$ cat config.mk
export PLATFORM = ihp-sg13g2
export DESIGN_NAME = key_debouncer
export DESIGN_NICKNAME = d
export VERILOG_FILES = /design/src/rtl/key_debouncer.sv
export SDC_FILE = /design/constraint.sdc
export NUM_CORES = 1
export LEC_CHECK = 0
export BUFFER_PORTS_ARGS = -buffer_cell sg13g2_buf_1
export CORE_MARGIN = 25
export CORE_UTILIZATION = 30
export DETAILED_ROUTE_END_ITERATION = 8
export GPL_TIMING_DRIVEN = 0
export MAX_ROUTING_LAYER = Metal4
export SYNTH_ARGS = -nofsm -noshare
export SYNTH_HDL_FRONTEND = slang
export SYNTH_SLANG_ARGS = --single-unit
$ cat constraint.sdc
create_clock -name clk -period 2.6 [get_ports clk]
set_input_delay 0 -clock clk [delete_from_list [all_inputs] [get_ports clk]]
set_output_delay 0 -clock clk [all_outputs]
set_load 0.01 [all_outputs]
$ cat src/rtl/key_debouncer.sv
// key_debouncer
//
// Conditions the raw push-button keys before they reach the synchroniser /
// edge-detector path that drives mode, inc and nxt. Each active-low,
// asynchronous, bouncing key is synchronised, debounced by a per-key state
// machine, and turned into a clean level plus one-cycle press and release
// pulses. While a key is held, press pulses can auto-repeat so an edit-mode
// increment can scroll.
//
// Ports:
//   clk           system clock (CLOCK_50)
//   reset_n       asynchronous active-low reset
//   key_n[N]      raw KEY pins, active-low, asynchronous to clk
//   pressed[N]    debounced key level, active-high
//   press_pulse   one-cycle pulse on an accepted press and on each auto-repeat
//   release_pulse one-cycle pulse on an accepted release
//
// All outputs are registered, so there is no combinational path from key_n.

module key_debouncer #(
  parameter int N               = 3,
  parameter int DEBOUNCE_CYCLES = 1000000,
  parameter int REPEAT_EN       = 1,
  parameter int REPEAT_DELAY    = 25000000,
  parameter int REPEAT_RATE     = 5000000
) (
  input  logic         clk,
  input  logic         reset_n,
  input  logic [N-1:0] key_n,
  output logic [N-1:0] pressed,
  output logic [N-1:0] press_pulse,
  output logic [N-1:0] release_pulse
);

  localparam int RP_MAX = (REPEAT_DELAY > REPEAT_RATE) ? REPEAT_DELAY : REPEAT_RATE;
  localparam int DB_W   = $clog2(DEBOUNCE_CYCLES);
  localparam int RP_W   = $clog2(RP_MAX);

  localparam logic [DB_W-1:0] DB_LAST    = DB_W'(DEBOUNCE_CYCLES - 1);
  localparam logic [RP_W-1:0] DELAY_LAST = RP_W'(REPEAT_DELAY - 1);
  localparam logic [RP_W-1:0] RATE_LAST  = RP_W'(REPEAT_RATE - 1);
  localparam logic [RP_W-1:0] RP_SAT     = '1;

  localparam logic [1:0] ST_UP    = 2'd0;
  localparam logic [1:0] ST_DB_DN = 2'd1;
  localparam logic [1:0] ST_HELD  = 2'd2;
  localparam logic [1:0] ST_DB_UP = 2'd3;

  logic [N-1:0]      sync_q1;
  logic [N-1:0]      sync_q2;
  logic [1:0]        state [N];
  logic [DB_W-1:0]   db    [N];
  logic [RP_W-1:0]   rp    [N];
  logic [N-1:0]      first;

  logic [N-1:0]      rep_fire;
  logic [RP_W-1:0]   rp_step    [N];
  logic [N-1:0]      first_step;

  // Two-flop synchroniser; the key is inverted on entry so a pressed key
  // reads as 1 from here on, and reset leaves every key looking released.
  always_ff @(posedge clk or negedge reset_n) begin
    if (!reset_n) begin
      sync_q1 <= '0;
      sync_q2 <= '0;
    end else begin
      sync_q1 <= ~key_n;
      sync_q2 <= sync_q1;
    end
  end

  // One held-cycle step of the auto-repeat timer for each key: decides
  // whether this cycle emits a repeat pulse and what rp/first become.
  // The first repeat waits REPEAT_DELAY, later ones REPEAT_RATE. With
  // repeat disabled the counter just saturates and never fires.
  always_comb begin
    rep_fire   = '0;
    first_step = first;
    for (int i = 0; i < N; i++) begin
      rp_step[i] = rp[i] + RP_W'(1);
      if (REPEAT_EN != 0) begin
        if (first[i] && (rp[i] == DELAY_LAST)) begin
          rep_fire[i]   = 1'b1;
          rp_step[i]    = '0;
          first_step[i] = 1'b0;
        end else if (!first[i] && (rp[i] == RATE_LAST)) begin
          rep_fire[i] = 1'b1;
          rp_step[i]  = '0;
        end
      end else if (rp[i] == RP_SAT) begin
        rp_step[i] = rp[i];
      end
    end
  end

  // Per-key debounce FSM. A change is only accepted after DEBOUNCE_CYCLES
  // consecutive agreeing samples; any disagreement sends the key back to its
  // stable state. A short release bounce while held parks in DB_UP with rp
  // frozen; the edge that returns to HELD counts as a held cycle again, so
  // the next repeat is delayed by exactly the cycles spent in DB_UP.
  always_ff @(posedge clk or negedge reset_n) begin
    if (!reset_n) begin
      pressed       <= '0;
      press_pulse   <= '0;
      release_pulse <= '0;
      first         <= '0;
      for (int i = 0; i < N; i++) begin
        state[i] <= ST_UP;
        db[i]    <= '0;
        rp[i]    <= '0;
      end
    end else begin
      for (int i = 0; i < N; i++) begin
        press_pulse[i]   <= 1'b0;
        release_pulse[i] <= 1'b0;
        case (state[i])
          ST_UP: begin
            if (sync_q2[i]) begin
              state[i] <= ST_DB_DN;
              db[i]    <= DB_W'(1);
            end
          end
          ST_DB_DN: begin
            if (!sync_q2[i]) begin
              state[i] <= ST_UP;
              db[i]    <= '0;
            end else if (db[i] == DB_LAST) begin
              state[i]       <= ST_HELD;
              rp[i]          <= '0;
              first[i]       <= 1'b1;
              pressed[i]     <= 1'b1;
              press_pulse[i] <= 1'b1;
            end else begin
              db[i] <= db[i] + DB_W'(1);
            end
          end
          ST_HELD: begin
            if (!sync_q2[i]) begin
              state[i] <= ST_DB_UP;
              db[i]    <= DB_W'(1);
            end else begin
              rp[i]          <= rp_step[i];
              first[i]       <= first_step[i];
              press_pulse[i] <= rep_fire[i];
            end
          end
          default: begin
            if (sync_q2[i]) begin
              state[i]       <= ST_HELD;
              rp[i]          <= rp_step[i];
              first[i]       <= first_step[i];
              press_pulse[i] <= rep_fire[i];
            end else if (db[i] == DB_LAST) begin
              state[i]         <= ST_UP;
              db[i]            <= '0;
              pressed[i]       <= 1'b0;
              release_pulse[i] <= 1'b1;
            end else begin
              db[i] <= db[i] + DB_W'(1);
            end
          end
        endcase
      end
    end
  end

endmodule
Word level (Yosys, flattened, before mapping). Index checks and enable logic that the tools add are counted.

Bits of input ports: 5. Output and inout port bits: 9. Bits in registers: 159. Logic and storage cells: 218.

$add $sub $neg: 6. Mux-type cells: 108. Reduce and logical (&&, ||, !) cells: 39. Bitwise logic cells: 7. Equality and inequality tests: 39.

Operator list (number): two-way mux 25 bit (15); two-way mux 20 bit (18); one-hot mux 20 bit (3 select lines) (3); one-hot mux 25 bit (2 select lines) (3); adder 25 x 1 -> 25 bit, second input constant (3); == test 25 x 23 -> 1 bit, second input constant (3); == test 25 bit, second input constant (3); adder 20 x 1 -> 20 bit, second input constant (3); == test 20 bit, second input constant (3); AND reduction 4 bit (12); two-way mux 1 bit (39); two-way mux 2 bit (18); != test 2 bit, second input constant (12); != test 3 bit, second input constant (6); one-hot mux 1 bit (2 select lines) (9); one-hot mux 2 bit (3 select lines) (3); nonzero test 4 bit (3); != test 3 x 1 -> 1 bit, second input constant (3); AND reduction 3 bit (3); OR reduction 3 bit (3); == test 2 x 1 -> 1 bit, second input constant (3); == test 2 bit, second input constant (3); logical AND 1 bit (6); zero test 2 bit (3); other kinds (6) (19).

Logic depth before layout (Yosys ltp). Gate-level depths: netlist of the first run.

Word-level depth: 6. Gate-level depth with buffers: 11. Mapped depth without buffers: 6.

Worst setup path after synthesis of the first run. Ideal clock, no wire load.

Path kind: register to register. Start: register db[20] (netlist bit). End: register rp[39] (netlist bit). Arrival: 1.300 ns. Data required time: 2.479 ns. Path buffers: 4. Slack: 1.179 ns. Stages on the path, launching flop included: 11. Period minus slack after synthesis: 1.421 ns. Setup time: 0.121 ns. Path through: dfrbpq_1 buf_8 nand3_1 buf_4 nor4_2 and4_1 buf_8 o21ai_1 buf_4 or3_1 a21oi_2.

Word-level cells in the longest chain between the ends: 3.

RTL lines: start: declaration (RTL line 52) `logic [DB_W-1:0] db [N];`; start signal: indexed assignment (RTL line 134) `db[i] <= db[i] + DB_W'(1);`; start signal: indexed assignment (RTL line 159) `db[i] <= db[i] + DB_W'(1);`; == test 20 bit (RTL line 127) `end else if (db[i] == DB_LAST) begin`; != test 2 bit (no line); AND reduction 3 bit (no line); end signal: indexed assignment (RTL line 142) `rp[i] <= rp_step[i];`; end signal: indexed assignment (RTL line 150) `rp[i] <= rp_step[i];`; end: declaration (RTL line 53) `logic [RP_W-1:0] rp [N];`.

No other way between the ends. A chain may end at the register's enable or synchronous reset.

Worst setup path in the final report of the first run.
Start: register db[20] (netlist bit). End: register rp[35] (netlist bit).

Same word-level chain as after synthesis.

==> results.toml, run 1 <==
[finish]
multiInputGateArea_mm2 = 0.00899
syn2layout_area_growth_pct = 12.3
final_core_util_pct = 34.4
nFillCells = 3860
design_area_mm2 = 0.0204
finish.net_count = 1393
diodes = 0
finalNonFillerCells = 1387
regArea_mm2 = 0.00779
drive_gt1_share_pct = 9.01

[logic_synthesis]
synth_top_area_share_pct = 42.9
ys_seq_area_share_pct = 42.9
syn-instance-count = 1241
yosysUniqueCellTypes = 36
ys_ff_latch = 159
synthFlopType = "dfrbpq_1"
synth_common_cells = "dfrbpq_1 (159), a21oi_1 (115), o21ai_1 (113)"
syn_nets = 1246
syn_avg_cell_area_um2 = 14.6
synth_most_common_cell = "dfrbpq_1"
syn-cell-area_mm2 = 0.0182
synthTopCellsByArea = "dfrbpq_1 (43%), a21oi_1 (5.7%), o21ai_1 (5.6%)"
yosys_warnings = 1
synth_top_area_cell = "dfrbpq_1"

[placed_design]
gp_congestion = 0.569
dpl-instance-area_mm2 = 0.0188
port_buffers = 13
hpwlAfterDp_um = 26700
place_inst = 1334

[worst_setup_path]
crit_path_end_kind = "register"
path_cells = "buf_8 -> buf_1 -> nand3_1 -> buf_4 -> buf_1 -> nor4_2 -> and4_1 -> buf_8 -> nor2_2 -> buf_4 -> buf_1 -> o21ai_1 -> a22oi_1"
crit_top_cell = "buf_1"
start_kind = "register"
crit_type = "reg2reg"
critPathArrivalTime_ns = 2.33
critical-path-top-delay-family = "buffers and inverters"
crit_required_ns = 2.84
critPathSlowestCell = "nor4_2"
cp_max_fo = 8
crit_buf_inv = 7
worst_path_largest_cell_delay_ns = 0.31

[floorplanning]
dieHeight_um = 296
rows = 64
num_tap_cells = 0
die_w_um = 296
die-area_mm2 = 0.0876
io_pins = 14
start_util_pct = 30.6
core_mm2 = 0.0593

[timing]
layout_min_cycle_time_ns = 2.09
slew_violations = 0
tightest_slew_ns = 0.447
rsz0062_at_grt = "false"
finalCritPeriodShare_pct = 80.4
setup_viol = 0
fmax_mhz = 479
drv_fanout = 1
hold_viol_final = 0
maxSlewHeadroom_pct = 82.2
setup_tns_ns = 0
skew_ns = 0.00754

[clock_tree]
cts_buffer_depth = 3
path_clk_slew_ns = 0.03
cts_made_buffers = 49
clkLatencyLatePin_ns = 0.37
clock-sinks = 159
ctsResizeCount = 0
htreeDepth = 5
cts_root_buffer = "buf_8"
cts_tree = "built"

[global_route]
antenna_found_initial = 0
grt_overflow = 0
metal2_usage_pct = 13.3
use_metal4_pct = 0.135
grt_max_degree = 17
grt_busiest_layer = "Metal2"
grt_util_metal3_pct = 8.85
gr-usage-all-layers_pct = 7.54
grt_pass1_wl_um = 59700
grt_pass1_vias = 9565

[worst_hold_path]
hold_path_class = "in2async"

[status]
status = "finished with violations"
violations = "fanout limit"

[power_and_ir_drop]
p_per_area_mw_per_mm2 = 304
ir_drop_v = 0.00966
p_total_mw = 6.19
cellLeakagePower_nw = 2520

[routing]
vias = 9516
wl_um = 36400
routedWlPerCell_um = 26.3
firstDrtPassIters = 5
via_per_inst = 6.86
drt_iter0_drc = 672
drtAntennaViolNets = 0
drc = 0

[flow_run]
cap_violations = 0
[report_power, final]
| part | switching (mW) | total [mW] | internal [mW] |
|---|---|---|---|
| clock network | 0.847 | 2.67 | 1.82 |
| logic | 0.116 | 0.172 | 0.0560 |
| registers | 0.00951 | 3.34 | 3.33 |
| total | 0.973 | 6.19 | 5.21 |
[cells in the final DEF (no fill, tap or decap)]
cell type / netlist / routed
a21o_1: 12 / 12
a21oi_1: 115 / 115
a21oi_2: 2 / 2
a221oi_1: 11 / 11
a22oi_1: 31 / 31
and2_1: 36 / 36
and3_1: 13 / 13
and3_2: 6 / 6
and4_1: 12 / 12
buf_1: 68 / 161
buf_16: 0 / 16
buf_2: 36 / 36
buf_4: 7 / 7
buf_8: 6 / 39
dfrbpq_1: 159 / 159
dlygate4sd3_1: 0 / 3
inv_1: 57 / 58
inv_2: 1 / 1
mux2_1: 6 / 6
nand2_1: 88 / 88
nand2_2: 1 / 1
nand2b_1: 26 / 26
nand3_1: 81 / 81
nand3b_1: 14 / 14
nand4_1: 64 / 64
nor2_1: 93 / 93
nor2_2: 6 / 6
nor2b_1: 9 / 9
nor3_1: 38 / 38
nor3_2: 3 / 3
nor4_1: 28 / 28
nor4_2: 8 / 8
o21ai_1: 113 / 113
or2_1: 12 / 12
or3_1: 31 / 31
or4_1: 10 / 10
xnor2_1: 28 / 28
xor2_1: 10 / 10
[state kept, by name (all words and copies together) (netlist names)]
| name | flops |
|---|---|
| press_pulse | 3 |
| state | 6 |
| sync_q1 | 3 |
| first | 3 |
| sync_q2 | 3 |
| release_pulse | 3 |
| rp | 75 |
| pressed | 3 |
| db | 60 |
[what timing repair did]
action	CTS	global route
setup buffers	0	0
hold endpoints to repair	3	0
hold buffers	3	0
[layout make-up]
cell class,count,share of cell area (%)
multi-input cells,907,44.1
inverters,58,1.56
plain buffers,117,5.21
clock inverters,1,0.0267
clock buffers,49,7.38
flip-flops and latches,159,38.2
repair buffers,96,3.55
[per-layer routing]
layer,up-vias,wire (µm)
Metal5,-,0
Metal2,4430,18300
Metal4,0,1520
Metal1,4830,-
Metal3,256,16600
[metrics by stage]
step | hold slack (ns) | setup slack [ns]
after floorplan | 0.0508 | 1.18
after global placement | 0.114 | -1.67
final | 0.0823 | 0.510
after global routing | 0.0746 | 0.335
after detailed placement | 0.108 | 0.558
after CTS | 0.0666 | 0.531
[cells by family (layout without fill, tap and decap cells)]
| family | after synthesis | in the layout | share of synthesized area, % |
|---|---|---|---|
| AO/OA/AOI/OAI | 284 | 284 | 15.1 |
| flip-flops | 159 | 159 | 42.9 |
| multiplexers | 6 | 6 | 0.600 |
| AND/OR/NAND/NOR | 579 | 579 | 30.7 |
| XOR/XNOR | 38 | 38 | 3.04 |
| buffers and inverters | 175 | 321 | 7.61 |
[final timing paths]
kind | from | to | slack [ns] | depth (start not counted)
setup / recovery | db[20] | rp[35] | 0.51 | 13
hold / removal | reset_n | rp[34] | 0.08 | 2
setup reg to reg | db[20] | rp[35] | 0.51 | 13
hold reg to reg | sync_q1[1] | sync_q2[1] | 0.19 | 0
max in group asynchronous | reset_n | rp[29] | 1.89 | 5
min in group clk | key_n[2] | sync_q1[2] | 0.09 | 3
Note: power is estimated with default switching activity, not from simulation.
==> run 2: changes to the inputs <==
Clock period 2.6 ns to 2.1 ns, I/O delays scaled along.
==> results.toml, run 2 (synthesis gave the netlist of run 1 again) <==
[status]
violations = "fanout limit"
status = "finished with violations"

[floorplanning]
io_pins = 14
core_mm2 = 0.0593
rows = 64
die-area_mm2 = 0.0876
num_tap_cells = 0
dieHeight_um = 296
die_w_um = 296
start_util_pct = 30.6

[clock_tree]
htreeDepth = 5
clkLatencyLatePin_ns = 0.37
path_clk_slew_ns = 0.03
cts_tree = "built"
clock-sinks = 159
cts_root_buffer = "buf_8"
cts_buffer_depth = 3
cts_made_buffers = 49

[worst_setup_path]
cp-endpoint = "rp[35]"
cp_max_fo = 8
critical-path-top-delay-family = "buffers and inverters"
worst_path_largest_cell_delay_ns = 0.19
crit_type = "reg2reg"
crit_top_cell = "buf_2"
worstSetupStartpoint = "db[20]"
cp.depth = 14
critPathArrivalTime_ns = 2.18
critPathSlowestCell = "dfrbpq_1"
crit_buf_inv = 8
timing.rr.start = "db[20]"
crit_path_end_kind = "register"
start_kind = "register"
path_cells = "buf_8 -> buf_2 -> nand3_1 -> buf_4 -> buf_1 -> nor4_2 -> buf_2 -> and4_1 -> buf_8 -> nor2_2 -> buf_4 -> buf_2 -> o21ai_1 -> a22oi_1"
r2r_cells = 14
r2r-end = "rp[35]"
reg2reg_setup_slack_ns = 0.17
crit_required_ns = 2.34

[finish]
diodes = 0
nFillCells = 3862
reg_top3 = "rp (75), db (60), state (6)"
finalNonFillerCells = 1389
drive_gt1_share_pct = 9.29
finish.net_count = 1395
syn2layout_area_growth_pct = 12.4
final_core_util_pct = 34.4
layout_common_cells = "buf_1 (159), dfrbpq_1 (159), a21oi_1 (115)"
largest_register_ffs = 75
design_area_mm2 = 0.0204
top_register = "rp"

[placed_design]
place_inst = 1334
dpl-instance-area_mm2 = 0.0188
gp_congestion = 0.569
place_ws_ns = 0.0582
hpwlAfterDp_um = 26700
port_buffers = 13

[global_route]
gr-usage-all-layers_pct = 7.54
grt_max_degree = 17
grt_pass1_wl_um = 59700
grt_overflow = 0
grt_pass1_vias = 9565
antenna_found_initial = 0

[timing]
hold_viol_final = 0
rsz0062_at_grt = "false"
layout_min_cycle_time_ns = 1.93
whs_ns = 0.0902
slew_violations = 0
finalCritPeriodShare_pct = 92.1
fmax_mhz = 517
setup_tns_ns = 0
tightest_slew_ns = 0.449
skew_ns = 0.00726
finalWorstSetupSlack_ns = 0.165
drv_fanout = 1
maxSlewHeadroom_pct = 82.1
setup_viol = 0

[routing]
drt_iter0_drc = 714
routedWlPerCell_um = 26.3
via_per_inst = 6.83
wl_um = 36500
drc = 0
firstDrtPassIters = 5
vias = 9491
drtAntennaViolNets = 0

[flow_run]
cap_violations = 0

[power_and_ir_drop]
p_total_mw = 7.66
p_per_area_mw_per_mm2 = 375
cellLeakagePower_nw = 2520
ir_drop_v = 0.0127

[worst_hold_path]
hold_path_class = "in2async"
-- run 2: cell types whose count changed in the layout (fill, tap and decap cells not counted), sizes merged --
cell / change
buf: +2
-- run 2: layout make-up --
cell class	instances	area, µm²	area share, %
buffer	117	1060	5.21
clock buffer	49	1500	7.37
clock inverter	1	5.44	0.0267
inverter	58	318	1.56
multi-input combinational	907	8990	44.0
sequential	159	7790	38.2
timing repair buffer	98	746	3.65
-- run 2: worst min-delay path by stage --
stage,start,slack (ns),endpoint
2_1_floorplan,key_n[0],0.05,sync_q1[0]
5_1_grt,key_n[1],0.07,sync_q1[1]
6_report,reset_n,0.09,rp[34]
3_3_place_gp,key_n[1],0.11,sync_q1[1]
3_5_place_dp,key_n[1],0.11,sync_q1[1]
4_1_cts,key_n[2],0.07,sync_q1[2]
-- run 2: power breakdown --
group | total [mW] | internal [mW] | switching, mW
registers | 4.14 | 4.13 | 0.0118
clock network | 3.31 | 2.26 | 1.05
logic | 0.214 | 0.0703 | 0.144
total | 7.66 | 6.46 | 1.20
-- run 2: timing repair --
action | CTS | global route
setup buffers | 0 | 2
endpoints found under the setup margin | 0 | 22
endpoints found under the hold margin | 3 | 0
gates resized for setup | 0 | 3
hold buffers | 3 | 0
-- run 2: layer usage --
layer	wire [µm]	part of all wire [%]	track usage [%]	up-vias
Metal1	-	-	-	4830
Metal2	18300	50	13.3	4379
Metal3	16600	46	8.85	282
Metal4	1610	4.4	0.135	0
Metal5	0	0	-	-
-- run 2: worst register-to-register path, stage by stage (launching register included) --
cell,delay (ns)
dfrbpq_1,0.19
buf_8,0.07
buf_2,0.10
nand3_1,0.09
buf_4,0.09
buf_1,0.14
nor4_2,0.18
buf_2,0.15
and4_1,0.19
buf_8,0.10
nor2_2,0.07
buf_4,0.11
buf_2,0.13
o21ai_1,0.12
a22oi_1,0.07
==> run 3: changes to the inputs <==
Settings changed: PLACE_DENSITY set to 0.53.
==> results.toml, run 3 (synthesis gave the netlist of run 1 again) <==
[status]
status = "finished with violations"
violations = "fanout limit"

[timing]
tightest_slew_ns = 0.436
setup_viol = 0
maxSlewHeadroom_pct = 82.6
hold_viol_final = 0
drv_fanout = 1
layout_min_cycle_time_ns = 1.90
fmax_mhz = 525
finalCritPeriodShare_pct = 90.7
slew_violations = 0
rsz0062_at_grt = "false"
setup_tns_ns = 0
skew_ns = 0.00784

[finish]
syn2layout_area_growth_pct = 12.5
finalNonFillerCells = 1391
nFillCells = 3887
drive_gt1_share_pct = 9.35
reg_top3 = "rp (75), db (60), state (6)"
largest_register_ffs = 75
diodes = 0
top_register = "rp"
layout_common_cells = "buf_1 (160), dfrbpq_1 (159), a21oi_1 (115)"
layout_commonest_cell = "buf_1"
finish.net_count = 1397

[global_route]
gr-usage-all-layers_pct = 7.72
antenna_found_initial = 0
grt_pass1_vias = 9550
grt_max_degree = 17
grt_pass1_wl_um = 60300
grt_overflow = 0

[worst_setup_path]
crit_required_ns = 2.35
crit_type = "reg2reg"
cp_max_fo = 8
timing.rr.start = "db[20]"
critPathArrivalTime_ns = 2.15
r2r-end = "rp[47]"
reg2reg_setup_slack_ns = 0.20
crit_path_end_kind = "register"
start_kind = "register"
r2r_cells = 14

[placed_design]
hpwlAfterDp_um = 27900
gp_congestion = 0.535
place_inst = 1334
port_buffers = 13

[floorplanning]
rows = 64
core_mm2 = 0.0593
die-area_mm2 = 0.0876
start_util_pct = 30.6
die_w_um = 296
io_pins = 14
num_tap_cells = 0
dieHeight_um = 296

[routing]
drc = 0
via_per_inst = 6.77
wl_um = 38100
routedWlPerCell_um = 27.4
vias = 9416
firstDrtPassIters = 4
drt_iter0_drc = 438
drtAntennaViolNets = 0

[clock_tree]
htreeDepth = 5
cts_buffer_depth = 3
path_clk_slew_ns = 0.03
clock-sinks = 159
clkLatencyLatePin_ns = 0.37
cts_root_buffer = "buf_8"
cts_made_buffers = 49
cts_tree = "built"

[power_and_ir_drop]
ir_drop_v = 0.00533
p_per_area_mw_per_mm2 = 376
cellLeakagePower_nw = 2520

[flow_run]
cap_violations = 0

[worst_hold_path]
hold_path_class = "in2async"
## run 3: cell count changes in the layout (fill, tap and decap cells not counted), sizes merged
| cell | before | now |
|---|---|---|
| buf | 261 | 263 |
## run 3: metrics by stage
step / worst slack [ns] / hold WS (ns) / util [%] / power [mW] / instance area, µm²
after floorplan: 0.679 / 0.0508 / - / 4.29 / 18200
after global placement: -2.32 / 0.114 / 30.8 / 4.41 / 18300
after detailed placement: -0.00218 / 0.109 / 31.7 / 4.39 / 18800
after CTS: 0.0376 / 0.0590 / 34.4 / 7.72 / 20400
after global routing: 0.0412 / 0.0649 / 34.4 / 7.89 / 20400
final: 0.196 / 0.0688 / 34.4 / 7.67 / 20400
## run 3: layout make-up
type	instances	area (µm²)	share of cell area, %
Multi-Input combinational cell	907	8990	44.0
Clock buffer	49	1500	7.36
Clock inverter	1	5.44	0.0266
Timing Repair Buffer	100	762	3.73
Inverter	58	318	1.55
Buffer	117	1060	5.20
Sequential cell	159	7790	38.1
## run 3: worst max path at each step
stage                  from      to  slack [ns]  cells after the start
finish               db[20]  rp[47]        0.20                     14
floorplan            db[20]  rp[39]        0.68                     10
CTS                  db[20]  rp[47]        0.04                     13
global route         db[20]  rp[47]        0.04                     14
detailed placement   db[20]  rp[47]      -0.002                     13
global placement    reset_n  db[57]       -2.32                      1
## run 3: power breakdown
group | internal, mW | switching, mW
Sequential | 4.13 | 0.0123
Clock | 2.26 | 1.05
Combinational | 0.0694 | 0.148
## run 3: layer usage
layer / GRT usage [%] / share of wire, % / wire, µm
Metal5: - / 0 / 0
Metal3: 9.61 / 47 / 17900
Metal4: 0.00965 / 2.6 / 975
Metal2: 13.0 / 50 / 19200
## run 3: worst max-delay path: stages (launching register included)
cell	delay, ns
dfrbpq_1	0.19
buf_8	0.07
buf_1	0.14
nand3_1	0.11
buf_4	0.10
buf_2	0.12
nor4_2	0.13
buf_2	0.14
and4_1	0.19
buf_8	0.10
nor2_2	0.07
buf_4	0.11
buf_2	0.13
o21ai_1	0.11
a21oi_1	0.08
## run 3: what timing repair did
| action | CTS | global route |
|---|---|---|
| cloned | 0 | 0 |
| setup buffers | 2 | 2 |
| hold buffers | 3 | 0 |
| pin swaps | 1 | 1 |
| setup endpoints to repair | 3 | 29 |
| resized for setup | 0 | 4 |
| endpoints found under the hold margin | 3 | 0 |
